[src/rtl/io_cfg_pkg.sv]
// -----------------------------------------------------------------------------
// io_cfg_pkg
// Shared definitions for the I/O configuration loader: FSM state codes, the
// frame sync byte, the layout of a pad configuration entry and TSMUX codes.
// No ports (package).
// -----------------------------------------------------------------------------
package io_cfg_pkg;

  // Frame delimiter expected as the first byte of every frame
  localparam logic [7:0] SYNC_BYTE = 8'hA5;

  // FSM state codes (plain constants so older tools can share them)
  localparam logic [2:0] ST_IDLE   = 3'd0;
  localparam logic [2:0] ST_SYNC   = 3'd1;
  localparam logic [2:0] ST_COUNT  = 3'd2;
  localparam logic [2:0] ST_ADDR   = 3'd3;
  localparam logic [2:0] ST_DATA   = 3'd4;
  localparam logic [2:0] ST_CSUM   = 3'd5;
  localparam logic [2:0] ST_COMMIT = 3'd6;
  localparam logic [2:0] ST_ERROR  = 3'd7;

  // Field positions inside a CFG byte; bits [7:3] carry no meaning
  localparam int CFG_TSMUX_LSB  = 0;
  localparam int CFG_TSMUX_MSB  = 1;
  localparam int CFG_DORREG_BIT = 2;
  localparam int CFG_W          = 3;

  // TSMUX encodings seen by a pad
  typedef enum logic [1:0] {
    TSMUX_TRISTATE = 2'b00,
    TSMUX_TS_GATED = 2'b01,
    TSMUX_DRIVE    = 2'b10,
    TSMUX_DRIVE_B  = 2'b11
  } tsmux_e;

  // One pad's configuration, packed in CFG-byte order {DORREG, TSMUX[1:0]}
  typedef struct packed {
    logic       dorreg;
    logic [1:0] tsmux;
  } pad_cfg_t;

endpackage

[src/rtl/io_cfg_shadow.sv]
// -----------------------------------------------------------------------------
// io_cfg_shadow
// Shadow and active register banks, NUM_IO entries of 3 bits each. The shadow
// bank collects a frame's writes; commit copies the whole shadow bank into the
// active bank in one edge, so the pads never see a half-written frame.
// Ports:
//   i_clk, i_rst      clock, asynchronous active-high reset
//   i_load            shadow <= active (start of a new frame)
//   i_wr_en/addr/data indexed write into the shadow bank
//   i_commit          active <= shadow for every pad
//   o_tsmux, o_dorreg active configuration driven to the pads
// -----------------------------------------------------------------------------
module io_cfg_shadow
  import io_cfg_pkg::*;
#(
  parameter int NUM_IO = 44,
  parameter int ADDR_W = 6
) (
  input  logic                  i_clk,
  input  logic                  i_rst,
  input  logic                  i_load,
  input  logic                  i_wr_en,
  input  logic [ADDR_W-1:0]     i_wr_addr,
  input  pad_cfg_t              i_wr_data,
  input  logic                  i_commit,
  output logic [2*NUM_IO-1:0]   o_tsmux,
  output logic [NUM_IO-1:0]     o_dorreg
);

  pad_cfg_t r_shadow [NUM_IO];
  pad_cfg_t r_active [NUM_IO];

  // Shadow/active bank update: load, indexed write, atomic commit
  always_ff @(posedge i_clk or posedge i_rst) begin
    if (i_rst) begin
      for (int i = 0; i < NUM_IO; i++) begin
        r_shadow[i] <= '0;
        r_active[i] <= '0;
      end
    end else begin
      for (int i = 0; i < NUM_IO; i++) begin
        if (i_load) begin
          r_shadow[i] <= r_active[i];
        end else if (i_wr_en && (i_wr_addr == ADDR_W'(i))) begin
          r_shadow[i] <= i_wr_data;
        end else begin
          r_shadow[i] <= r_shadow[i];
        end
        if (i_commit) begin
          r_active[i] <= r_shadow[i];
        end else begin
          r_active[i] <= r_active[i];
        end
      end
    end
  end

  // Flatten the active bank onto the pad buses
  always_comb begin
    o_tsmux  = '0;
    o_dorreg = '0;
    for (int i = 0; i < NUM_IO; i++) begin
      o_tsmux[2*i +: 2] = r_active[i].tsmux;
      o_dorreg[i]       = r_active[i].dorreg;
    end
  end

endmodule

[src/rtl/io_cfg_loader.sv]
// -----------------------------------------------------------------------------
// io_cfg_loader
// Receives a framed byte stream (SYNC, COUNT, COUNT x {ADDR, CFG}) over a
// valid/ready port and configures TSMUX/DORREG of NUM_IO pads. Writes go to a
// shadow bank and are committed atomically only if the whole frame validates;
// a bad frame parks the FSM in ERROR and leaves the pads untouched.
// Optional build macro IOCFG_CHECKSUM_EN: adds a trailing checksum byte that
// must equal the XOR of COUNT and all ADDR/CFG bytes.
// Ports:
//   i_clk, i_rst         clock, asynchronous active-high reset
//   i_start              one-cycle pulse, begins a frame from IDLE/ERROR
//   i_cfg_data/valid     byte stream input
//   o_cfg_ready          loader accepts a byte this cycle
//   o_busy               frame in progress (SYNC..COMMIT)
//   o_done               one-cycle pulse during COMMIT
//   o_err                sticky frame error, cleared by i_start
//   o_tsmux, o_dorreg    per-pad configuration outputs
// -----------------------------------------------------------------------------
module io_cfg_loader
  import io_cfg_pkg::*;
#(
  parameter int NUM_IO = 44,
  parameter int ADDR_W = 6
) (
  input  logic                  i_clk,
  input  logic                  i_rst,
  input  logic                  i_start,
  input  logic [7:0]            i_cfg_data,
  input  logic                  i_cfg_valid,
  output logic                  o_cfg_ready,
  output logic                  o_busy,
  output logic                  o_done,
  output logic                  o_err,
  output logic [2*NUM_IO-1:0]   o_tsmux,
  output logic [NUM_IO-1:0]     o_dorreg
);

  localparam logic [7:0] NUM_IO_B = 8'(NUM_IO);

  logic [2:0]        r_state;
  logic [7:0]        r_cnt;
  logic [ADDR_W-1:0] r_addr;
  logic              r_ready;
  logic              r_busy;
  logic              r_done;
  logic              r_err;
`ifdef IOCFG_CHECKSUM_EN
  logic [7:0]        r_csum;
`endif

  logic [2:0]        w_next;
  logic              w_xfer;
  logic              w_load;
  logic              w_wr_en;
  logic              w_commit;
  pad_cfg_t          w_cfg;

  assign w_xfer   = i_cfg_valid & r_ready;
  assign w_load   = i_start & ((r_state == ST_IDLE) | (r_state == ST_ERROR));
  assign w_wr_en  = w_xfer & (r_state == ST_DATA);
  assign w_commit = (r_state == ST_COMMIT);
  assign w_cfg    = pad_cfg_t'(i_cfg_data[CFG_W-1:0]);

  // Next-state logic; every byte-consuming state waits for a transfer
  always_comb begin
    w_next = r_state;
    case (r_state)
      ST_IDLE, ST_ERROR: begin
        if (i_start) begin
          w_next = ST_SYNC;
        end else begin
          w_next = r_state;
        end
      end
      ST_SYNC: begin
        if (w_xfer) begin
          w_next = (i_cfg_data == SYNC_BYTE) ? ST_COUNT : ST_ERROR;
        end else begin
          w_next = ST_SYNC;
        end
      end
      ST_COUNT: begin
        if (w_xfer) begin
          if ((i_cfg_data == 8'd0) || (i_cfg_data > NUM_IO_B)) begin
            w_next = ST_ERROR;
          end else begin
            w_next = ST_ADDR;
          end
        end else begin
          w_next = ST_COUNT;
        end
      end
      ST_ADDR: begin
        if (w_xfer) begin
          w_next = (i_cfg_data >= NUM_IO_B) ? ST_ERROR : ST_DATA;
        end else begin
          w_next = ST_ADDR;
        end
      end
      ST_DATA: begin
        if (w_xfer) begin
          // r_cnt still holds the pre-decrement value: 1 means this is the last entry
          if (r_cnt == 8'd1) begin
`ifdef IOCFG_CHECKSUM_EN
            w_next = ST_CSUM;
`else
            w_next = ST_COMMIT;
`endif
          end else begin
            w_next = ST_ADDR;
          end
        end else begin
          w_next = ST_DATA;
        end
      end
`ifdef IOCFG_CHECKSUM_EN
      ST_CSUM: begin
        if (w_xfer) begin
          w_next = (i_cfg_data == r_csum) ? ST_COMMIT : ST_ERROR;
        end else begin
          w_next = ST_CSUM;
        end
      end
`endif
      ST_COMMIT: begin
        w_next = ST_IDLE;
      end
      default: begin
        w_next = ST_IDLE;
      end
    endcase
  end

  // State, entry counter and latched pad address
  always_ff @(posedge i_clk or posedge i_rst) begin
    if (i_rst) begin
      r_state <= ST_IDLE;
      r_cnt   <= 8'd0;
      r_addr  <= '0;
    end else begin
      r_state <= w_next;
      if (w_xfer && (r_state == ST_COUNT)) begin
        r_cnt <= i_cfg_data;
      end else if (w_wr_en) begin
        r_cnt <= r_cnt - 8'd1;
      end else begin
        r_cnt <= r_cnt;
      end
      if (w_xfer && (r_state == ST_ADDR)) begin
        r_addr <= i_cfg_data[ADDR_W-1:0];
      end else begin
        r_addr <= r_addr;
      end
    end
  end

`ifdef IOCFG_CHECKSUM_EN
  // Running XOR over COUNT and every ADDR/CFG byte of the frame
  always_ff @(posedge i_clk or posedge i_rst) begin
    if (i_rst) begin
      r_csum <= 8'd0;
    end else if (w_xfer && (r_state == ST_COUNT)) begin
      r_csum <= i_cfg_data;
    end else if (w_xfer && ((r_state == ST_ADDR) || (r_state == ST_DATA))) begin
      r_csum <= r_csum ^ i_cfg_data;
    end else begin
      r_csum <= r_csum;
    end
  end
`endif

  // Status outputs registered from the next state so they align with r_state
  always_ff @(posedge i_clk or posedge i_rst) begin
    if (i_rst) begin
      r_ready <= 1'b0;
      r_busy  <= 1'b0;
      r_done  <= 1'b0;
      r_err   <= 1'b0;
    end else begin
      r_ready <= (w_next inside {ST_SYNC, ST_COUNT, ST_ADDR, ST_DATA, ST_CSUM});
      r_busy  <= (w_next inside {ST_SYNC, ST_COUNT, ST_ADDR, ST_DATA, ST_CSUM, ST_COMMIT});
      r_done  <= (w_next == ST_COMMIT);
      r_err   <= (w_next == ST_ERROR);
    end
  end

  assign o_cfg_ready = r_ready;
  assign o_busy      = r_busy;
  assign o_done      = r_done;
  assign o_err       = r_err;

  io_cfg_shadow #(
    .NUM_IO (NUM_IO),
    .ADDR_W (ADDR_W)
  ) u_shadow (
    .i_clk     (i_clk),
    .i_rst     (i_rst),
    .i_load    (w_load),
    .i_wr_en   (w_wr_en),
    .i_wr_addr (r_addr),
    .i_wr_data (w_cfg),
    .i_commit  (w_commit),
    .o_tsmux   (o_tsmux),
    .o_dorreg  (o_dorreg)
  );

endmodule

[config.mk]
export PLATFORM = ihp-sg13g2
export DESIGN_NAME = io_cfg_loader
export DESIGN_NICKNAME = d
export VERILOG_FILES = /design/src/rtl/io_cfg_pkg.sv /design/src/rtl/io_cfg_shadow.sv /design/src/rtl/io_cfg_loader.sv
export SDC_FILE = /design/constraint.sdc
export NUM_CORES = 1
export LEC_CHECK = 0
export ABC_CLOCK_PERIOD_IN_PS = 13700
export BUFFER_PORTS_ARGS = -buffer_cell sg13g2_buf_4
export CAP_MARGIN = 20
export CORE_UTILIZATION = 40
export CTS_CLUSTER_DIAMETER = 40
export DETAILED_ROUTE_END_ITERATION = 12
export PLACE_DENSITY_LB_ADDON = 0.08
export RECOVER_POWER = 25
export SYNTH_ARGS = -nofsm -noshare
export SYNTH_HDL_FRONTEND = slang
export SYNTH_SLANG_ARGS = --single-unit
[constraint.sdc]
create_clock -name i_clk -period 13.7 [get_ports i_clk]
set_input_delay 2.74 -clock i_clk [delete_from_list [all_inputs] [get_ports i_clk]]
set_output_delay 2.74 -clock i_clk [all_outputs]
set_load 0.05 [all_outputs]
[ihp-sg13g2_excerpts/config.mk]
# From ihp-sg13g2/config.mk (excerpt)
# The design's config.mk overrides what is set with ?=.
export DONT_USE_CELLS += \
sg13g2_lgcp_1 \
sg13g2_sighold \
sg13g2_slgcp_1 \
sg13g2_dfrbp_2
export IO_PLACER_V ?= Metal2
export IO_PLACER_H ?= Metal3
export MIN_ROUTING_LAYER    ?= Metal2
export MAX_ROUTING_LAYER    ?= Metal5
[ihp-sg13g2_excerpts/tech.lef]
# From ihp-sg13g2/lef/sg13g2_tech.lef (excerpt)
LAYER Metal2
  TYPE ROUTING ;
  DIRECTION VERTICAL ;
  PITCH 0.48 ;
  WIDTH 0.20 ;
END Metal2
LAYER Metal3
  TYPE ROUTING ;
  DIRECTION HORIZONTAL ;
  PITCH 0.42 ;
  WIDTH 0.20 ;
END Metal3
LAYER Metal4
  TYPE ROUTING ;
  DIRECTION VERTICAL ;
  PITCH 0.48 ;
  WIDTH 0.20 ;
END Metal4
LAYER Metal5
  TYPE ROUTING ;
  DIRECTION HORIZONTAL ;
  PITCH 0.42 ;
  WIDTH 0.20 ;
END Metal5
# From ihp-sg13g2/lef/sg13g2_stdcell.lef (excerpt)
SITE CoreSite
  CLASS CORE ;
  SIZE 0.48 BY 3.78 ;
END CoreSite
[ihp-sg13g2_excerpts/setRC.tcl]
# From ihp-sg13g2/setRC.tcl (excerpt)
# kohm/um and pF/um, for estimates until the routed wires are extracted.
set_layer_rc -layer Metal2 -resistance 2.53519E-03 -capacitance 1.69121E-04
set_layer_rc -layer Metal3 -resistance 1.54329E-03 -capacitance 1.82832E-04
set_layer_rc -layer Metal4 -resistance 6.31424E-04 -capacitance 1.66454E-04
set_layer_rc -layer Metal5 -resistance 6.84051E-04 -capacitance 8.57431E-05
set_wire_rc -signal -resistance 2.07259E-03 -capacitance 1.73072E-04
set_wire_rc -clock -resistance 2.48603E-03 -capacitance 1.44812E-04
[ihp-sg13g2_excerpts/cells.lib]
/* Excerpt of the cell library that the flow read, with its values unchanged. Cells: for some kinds
   of gate, the type with the most instances after synthesis. Some cells of the worst setup path
   after layout are included. Delay tables are given for some arcs of that path, cut to the rows and
   columns near its slews and loads. Of an arc's conditions, only those that set its delay on the
   path are kept. The other tables are samples, cut to their first index points. Other cells,
   attributes and tables are omitted. */
/* ihp-sg13g2/lib/sg13g2_stdcell_typ_1p20V_25C.lib */
library (sg13g2_stdcell_typ_1p20V_25C) {
  delay_model : table_lookup;
  capacitive_load_unit (1,pf);
  leakage_power_unit : "1pW";
  time_unit : "1ns";
  voltage_unit : "1V";
  nom_temperature : 25;
  nom_voltage : 1.2;
  operating_conditions (sg13g2_stdcell_typ_1p20V_25C) {
    process : 1;
    temperature : 25;
    voltage : 1.2;
  }
  lu_table_template (TIMING_DELAY_7x7ds1) {
    variable_1 : input_net_transition;
    variable_2 : total_output_net_capacitance;
  }
  power_lut_template (passive_POWER_7x1ds1) {
    variable_1 : input_transition_time;
  }
  cell (sg13g2_and2_1) {
    area : 9.072;
    pin (X) {
      direction : "output";
      function : "(A*B)";
      timing () {
        related_pin : "A";
        timing_sense : positive_unate;
        timing_type : combinational;
        cell_rise (TIMING_DELAY_7x7ds1) {
          index_1 ("0.0186, 0.0966, 0.174");
          index_2 ("0.001, 0.0234");
          values ( \
            "0.0662975, 0.135082", \
            "0.0984872, 0.168245", \
            "0.119611, 0.190195" \
          );
        }
      }
    }
    pin (A) {
      direction : "input";
      capacitance : 0.00254256;
    }
    pin (B) {
      direction : "input";
      capacitance : 0.00253612;
    }
  }
  cell (sg13g2_buf_1) {
    area : 7.2576;
    pin (X) {
      direction : "output";
      function : "A";
      timing () {
        related_pin : "A";
        timing_sense : positive_unate;
        timing_type : combinational;
        cell_rise (TIMING_DELAY_7x7ds1) {
          index_1 ("0.0186, 0.0966, 0.174, 0.3294");
          index_2 ("0.001, 0.0234, 0.039, 0.0648, 0.108");
          values ( \
            "0.0497009, 0.115315, 0.158891, 0.230819, 0.350969", \
            "0.0829743, 0.149228, 0.192875, 0.26469, 0.385024", \
            "0.103788, 0.170779, 0.214343, 0.286279, 0.406452", \
            "0.132908, 0.202704, 0.246186, 0.317797, 0.437829" \
          );
        }
      }
    }
    pin (A) {
      direction : "input";
      capacitance : 0.00226339;
    }
  }
  cell (sg13g2_dfrbpq_1) {
    area : 48.9888;
    cell_leakage_power : 510.516;
    pin (Q) {
      direction : "output";
      function : "IQ";
    }
    pin (CLK) {
      direction : "input";
      capacitance : 0.00276968;
      internal_power () {
        rise_power (passive_POWER_7x1ds1) {
          index_1 ("0.0186, 0.0966");
          values ( \
            "0.0110468, 0.0106605" \
          );
        }
      }
    }
    pin (D) {
      direction : "input";
      capacitance : 0.00141962;
    }
    pin (RESET_B) {
      direction : "input";
      capacitance : 0.00508666;
    }
    ff (IQ,IQN) {
      clear : "RESET_B'";
      clocked_on : "CLK";
      next_state : "D";
    }
  }
  cell (sg13g2_mux2_1) {
    area : 18.144;
    cell_leakage_power : 246.339;
    pin (X) {
      direction : "output";
      function : "(!S*A0)+(S*A1)";
      timing () {
        related_pin : "A1";
        timing_sense : positive_unate;
        timing_type : combinational;
        cell_fall (TIMING_DELAY_7x7ds1) {
          index_1 ("0.0186, 0.0966");
          index_2 ("0.001, 0.0234");
          values ( \
            "0.0969935, 0.171768", \
            "0.128675, 0.204437" \
          );
        }
      }
      timing () {
        related_pin : "S";
        timing_sense : positive_unate;
        timing_type : combinational;
        when : "(!A0 * A1)";
        cell_fall (TIMING_DELAY_7x7ds1) {
          index_1 ("0.0966, 0.174");
          index_2 ("0.001, 0.0234, 0.039");
          values ( \
            "0.13872, 0.20482, 0.241274", \
            "0.160688, 0.228133, 0.264794" \
          );
        }
      }
    }
    pin (A0) {
      direction : "input";
      capacitance : 0.00278055;
    }
    pin (A1) {
      direction : "input";
      capacitance : 0.00288461;
    }
    pin (S) {
      direction : "input";
      capacitance : 0.00505031;
    }
  }
  cell (sg13g2_nand2_1) {
    area : 7.2576;
    cell_leakage_power : 81.2456;
    pin (Y) {
      direction : "output";
      function : "!(A*B)";
      timing () {
        related_pin : "B";
        timing_sense : negative_unate;
        timing_type : combinational;
        cell_fall (TIMING_DELAY_7x7ds1) {
          index_1 ("0.174, 0.3294, 0.6408");
          index_2 ("0.001, 0.0234, 0.039");
          values ( \
            "0.0739712, 0.196359, 0.264002", \
            "0.0923331, 0.247586, 0.323694", \
            "0.116725, 0.327295, 0.421046" \
          );
        }
      }
    }
    pin (A) {
      direction : "input";
      capacitance : 0.00288593;
    }
    pin (B) {
      direction : "input";
      capacitance : 0.00297812;
    }
  }
  cell (sg13g2_nor3_2) {
    area : 16.3296;
    pin (Y) {
      direction : "output";
      function : "!(A+B+C)";
      timing () {
        related_pin : "C";
        timing_sense : negative_unate;
        timing_type : combinational;
        cell_rise (TIMING_DELAY_7x7ds1) {
          index_1 ("0.3294, 0.6408");
          index_2 ("0.001, 0.0468");
          values ( \
            "0.103388, 0.372808", \
            "0.131708, 0.469908" \
          );
        }
      }
    }
    pin (A) {
      direction : "input";
      capacitance : 0.00575969;
    }
    pin (B) {
      direction : "input";
      capacitance : 0.0057518;
    }
    pin (C) {
      direction : "input";
      capacitance : 0.00557185;
    }
  }
}
* Cells and area after synthesis, for the excerpt's cell types
Instances and area:
- mux2_1 | count 390, area 7076.2 µm²
- dfrbpq_1 | count 285, area 13961.8 µm²
- nand2_1 | count 58, area 420.9 µm²
- buf_1 | count 54, area 391.9 µm²
- and2_1 | count 5, area 45.4 µm²
- nor3_2 | count 3, area 49.0 µm²
- other types (25) | count 142, area 1368.0 µm²
- all cells | count 937, area 23313.2 µm²

* Worst setup path after layout, arc by arc
With extracted wires. A load is pins plus wire; the timer also models wire resistance, so a delay can differ from the table's value at that load.
Start of the path: kind input to register, input arrival 2.7400 ns
Arcs:
- buf_1 | pins A to X, transitions rise to rise, input wire delay 0.0000 ns, slew at the input 0.0001 ns, fanout 4, output load 0.0190 pF, arc delay 0.0942 ns, arrival at the output 2.8342 ns
- and2_1 | pins A to X, transitions rise to rise, input wire delay 0.0003 ns, slew at the input 0.0844 ns, fanout 4, output load 0.0178 pF, arc delay 0.1455 ns, arrival at the output 2.9800 ns
- nand4_1 | pins D to Y, transitions rise to fall, input wire delay 0.0003 ns, slew at the input 0.0832 ns, fanout 8, output load 0.0498 pF, arc delay 0.4915 ns, arrival at the output 3.4718 ns
- nor3_2 | pins C to Y, transitions fall to rise, input wire delay 0.0016 ns, slew at the input 0.5593 ns, fanout 5, output load 0.0247 pF, arc delay 0.2899 ns, arrival at the output 3.7633 ns
- buf_1 | pins A to X, transitions rise to rise, input wire delay 0.0004 ns, slew at the input 0.2586 ns, fanout 8, output load 0.0702 pF, arc delay 0.3161 ns, arrival at the output 4.0797 ns
- nand2_1 | pins B to Y, transitions rise to fall, input wire delay 0.0015 ns, slew at the input 0.2899 ns, fanout 3, output load 0.0203 pF, arc delay 0.2142 ns, arrival at the output 4.2954 ns
- mux2_1 | pins S to X, transitions fall to fall, input wire delay 0.0003 ns, slew at the input 0.1659 ns, fanout 1, output load 0.0036 pF, arc delay 0.1663 ns, arrival at the output 4.4620 ns
- mux2_1 | pins A1 to X, transitions fall to fall, input wire delay 0.0000 ns, slew at the input 0.0415 ns, fanout 1, output load 0.0043 pF, arc delay 0.1175 ns, arrival at the output 4.5795 ns
End of the path: data arrival time 4.5796 ns, data required time 13.9592 ns, path slack 9.3796 ns

==> results.sh <==
export IMPL_status="finished, violations left"
export IMPL_violations="max-fanout violations"
export IMPL_r2r_start="r_state[1]"
export IMPL_r2r_end="u_shadow.r_shadow[23]"
export IMPL_seq_area_frac_synth_pct=59.9
export IMPL_fp_dieH_um=276
export IMPL_syn_area_per_cell_um2=24.9
export IMPL_clk_latency_ps=390
export IMPL_skew_ps=7.95
export IMPL_dp_cells=1131
export IMPL_area_delta_synth_final_pct=28.2
export IMPL_grt_max_degree=17
export IMPL_place_congestion=0.494
export IMPL_critPathKind="in2reg"
export IMPL_fin_cells=1253
export IMPL_first_pass_iters=4
export IMPL_synth_area_leaders="dfrbpq_1 (60%), mux2_1 (30%), nand2_1 (1.8%), buf_1 (1.7%), nor2_1 (0.93%)"
export IMPL_clock_sinks=285
export IMPL_regToRegSetupSlack_ps=11120
export IMPL_hold_class="reg2reg"
export IMPL_dpl_hpwl_um=33200
export IMPL_cts_root_buf="buf_8"
export IMPL_final_hold_viol_count=0
export IMPL_drc=0
export IMPL_grt_pass1_vias=8818
export IMPL_postCtsHoldBufs=0
export IMPL_synth_top_area_share_pct=59.9
export IMPL_cts_tree="built"
export IMPL_path_clk_slew_ps=20
export IMPL_io_pins=148
export IMPL_critPathArrivalTime_ps=4580
export IMPL_maxCapViolations=0
export IMPL_syn_nets=949
export IMPL_diodes=0
export IMPL_final_nets=1225
export IMPL_fmax_ghz=0.231
export IMPL_slew_headroom_pct=69.2
export IMPL_peakVddDrop_mv=1.70
export IMPL_std_cell_rows=63
export IMPL_taps=0
export IMPL_wl_per_cell_um=36.0
export IMPL_routed_via_density=6.29
export IMPL_wl_um=45100
export IMPL_synth_most_common_cell="mux2_1"
export IMPL_h_tree_depth=4
export IMPL_die_area_um2=76400
export IMPL_ys_seq_elements=285
export IMPL_power_share_clock_pct=45.3
export IMPL_crit_end="u_shadow.r_shadow[1]"
export IMPL_cts_buffers=80
export IMPL_drt_initial_drc_count=284
export IMPL_r2r_cells=8
export IMPL_switching_share_pct=18.9
export IMPL_finalCriticalPeriod_ps=4320
export IMPL_cts_setup_buffers=0
export IMPL_end_kind="register"
export IMPL_die_x_um=276
export IMPL_p_per_area_nw_per_um2=93.8
export IMPL_clock_path_buffers=3
export IMPL_num_vias=7876
export IMPL_synth_area_um2=23300
export IMPL_power_frac_seq_pct=43.9
export IMPL_start_util_pct=40.6
export IMPL_leakage_nw=1990
export IMPL_numPortBuffers=147
export IMPL_setup_viol=0
export IMPL_core_area_um2=57400
export IMPL_drive_gt1_share_pct=21.1
export IMPL_combPwrFrac_pct=10.8
export IMPL_cp_start_kind="input port"
export IMPL_slew_violations=0
export IMPL_cts_resized=0
export IMPL_antenna_found_initial=0
export IMPL_rsz0062_at_grt="no"
export IMPL_ys_flop_type="dfrbpq_1"
export IMPL_p_switching_uw=529
export IMPL_grt_overflow_total=0
export IMPL_critPathLaunch="i_cfg_valid"
export IMPL_synth_top_area_cell="dfrbpq_1"
export IMPL_p_int_mw=2.27
export IMPL_grt_usage_pct=7.79
export IMPL_post_route_period_util_pct=31.5
export IMPL_path_max_fanout=8
export IMPL_yosysUniqueCellTypes=31
export IMPL_crit_required_ps=13960
export IMPL_synthTopCellsByCount="mux2_1 (390), dfrbpq_1 (285), nand2_1 (58), buf_1 (54), nor2_1 (30)"
export IMPL_syn_inst=937
export IMPL_grt_pass1_wl_um=68200
export IMPL_drv_fanout=1
export IMPL_worst_slew_pin_slew_ps=772
export IMPL_yosys_warnings=1
export IMPL_tns_ps=0
export IMPL_postRouteAntennaNets=0
registers in the layout, indices dropped and copies added (netlist names):
register           cells
u_shadow.o_dorreg     44
r_addr                 6
r_cnt                  8
o_err                  1
o_busy                 1
u_shadow.o_tsmux      88
r_state                3
u_shadow.r_shadow    132
o_cfg_ready            1
o_done                 1
layout by cell type, fill, tap and decap left out, types with 5 or more instances in the layout:
| cell | instances |
|---|---|
| a21oi_1 | 5 |
| and2_1 | 5 |
| buf_1 | 111 |
| buf_16 | 80 |
| buf_4 | 145 |
| buf_8 | 13 |
| dfrbpq_1 | 285 |
| inv_1 | 20 |
| inv_2 | 12 |
| inv_4 | 5 |
| mux2_1 | 390 |
| nand2_1 | 58 |
| nand2_2 | 5 |
| nand2b_1 | 12 |
| nand3b_1 | 9 |
| nor2_1 | 30 |
| nor3_1 | 7 |
| nor4_1 | 5 |
| o21ai_1 | 23 |
| or2_1 | 7 |
logic make-up (layout without fill, tap and decap cells):
| logic type | after synthesis | count (layout) | share of synthesized area, % |
|---|---|---|---|
| muxes | 390 | 390 | 30.4 |
| DFF | 285 | 285 | 59.9 |
| and+or+nand+nor | 156 | 156 | 5.93 |
| buffers and inverters | 71 | 387 | 2.33 |
| xor gates and xnor gates | 1 | 1 | 0.0623 |
| AOI/OAI and AO/OA | 34 | 34 | 1.44 |
power groups by stage:
stage / logic, mW / registers [mW] / clock network [mW]
2_1_floorplan: 0.216 / 1.26 / 0
3_3_place_gp: 0.306 / 1.24 / 0
3_5_place_dp: 0.306 / 1.24 / 0
4_1_cts: 0.307 / 1.23 / 1.28
5_1_grt: 0.327 / 1.24 / 1.32
6_report: 0.302 / 1.23 / 1.27
per-layer routing:
layer	up-vias	routed length, µm	global-route usage (%)
Metal1	4164	-	-
Metal2	3684	22700	17.4
Metal3	28	22200	14.0
Metal4	0	137	0
Metal5	-	0	0
cell type report:
type / instances / area, µm²
fill: 2964 / 27500
sequential: 285 / 14000
multi-input combinational: 581 / 8800
clock buffer: 93 / 3940
timing repair buffer: 257 / 2920
clock inverter: 29 / 207
inverter: 8 / 43.5
how the worst min path moves through the flow:
| stage | from | to | slack, ps | depth (start not counted) |
|---|---|---|---|---|
| after floorplan | r_cnt[1] | r_cnt[1] | 280 | 2 |
| after global placement | u_shadow.r_shadow[60] | u_shadow.o_tsmux[46] | 300 | 1 |
| after detailed placement | u_shadow.r_shadow[16] | u_shadow.o_tsmux[77] | 300 | 1 |
| after CTS | u_shadow.r_shadow[16] | u_shadow.o_tsmux[77] | 300 | 1 |
| after global routing | u_shadow.r_shadow[16] | u_shadow.o_tsmux[77] | 310 | 1 |
| final | u_shadow.r_shadow[128] | u_shadow.o_dorreg[1] | 310 | 1 |
metrics by stage:
stage	setup slack [ps]	area [µm²]	util, %	hold slack [ps]	power (mW)
finish	9380	29900	52.1	306	2.80
CTS	9420	29900	52.1	299	2.82
detailed placement	9010	25700	44.9	303	1.54
global route	9240	29900	52.1	308	2.88
floorplan	5940	23300	-	284	1.48
global placement	9060	25700	44.9	302	1.54
worst max-delay path, stage by stage:
cell and delay [ps]:
buf_1 90, and2_1 150, nand4_1 490, nor3_2 290, buf_1 320, nand2_1 210, mux2_1 170, mux2_1 120
No activity file was read; power rests on OpenSTA's default activity.
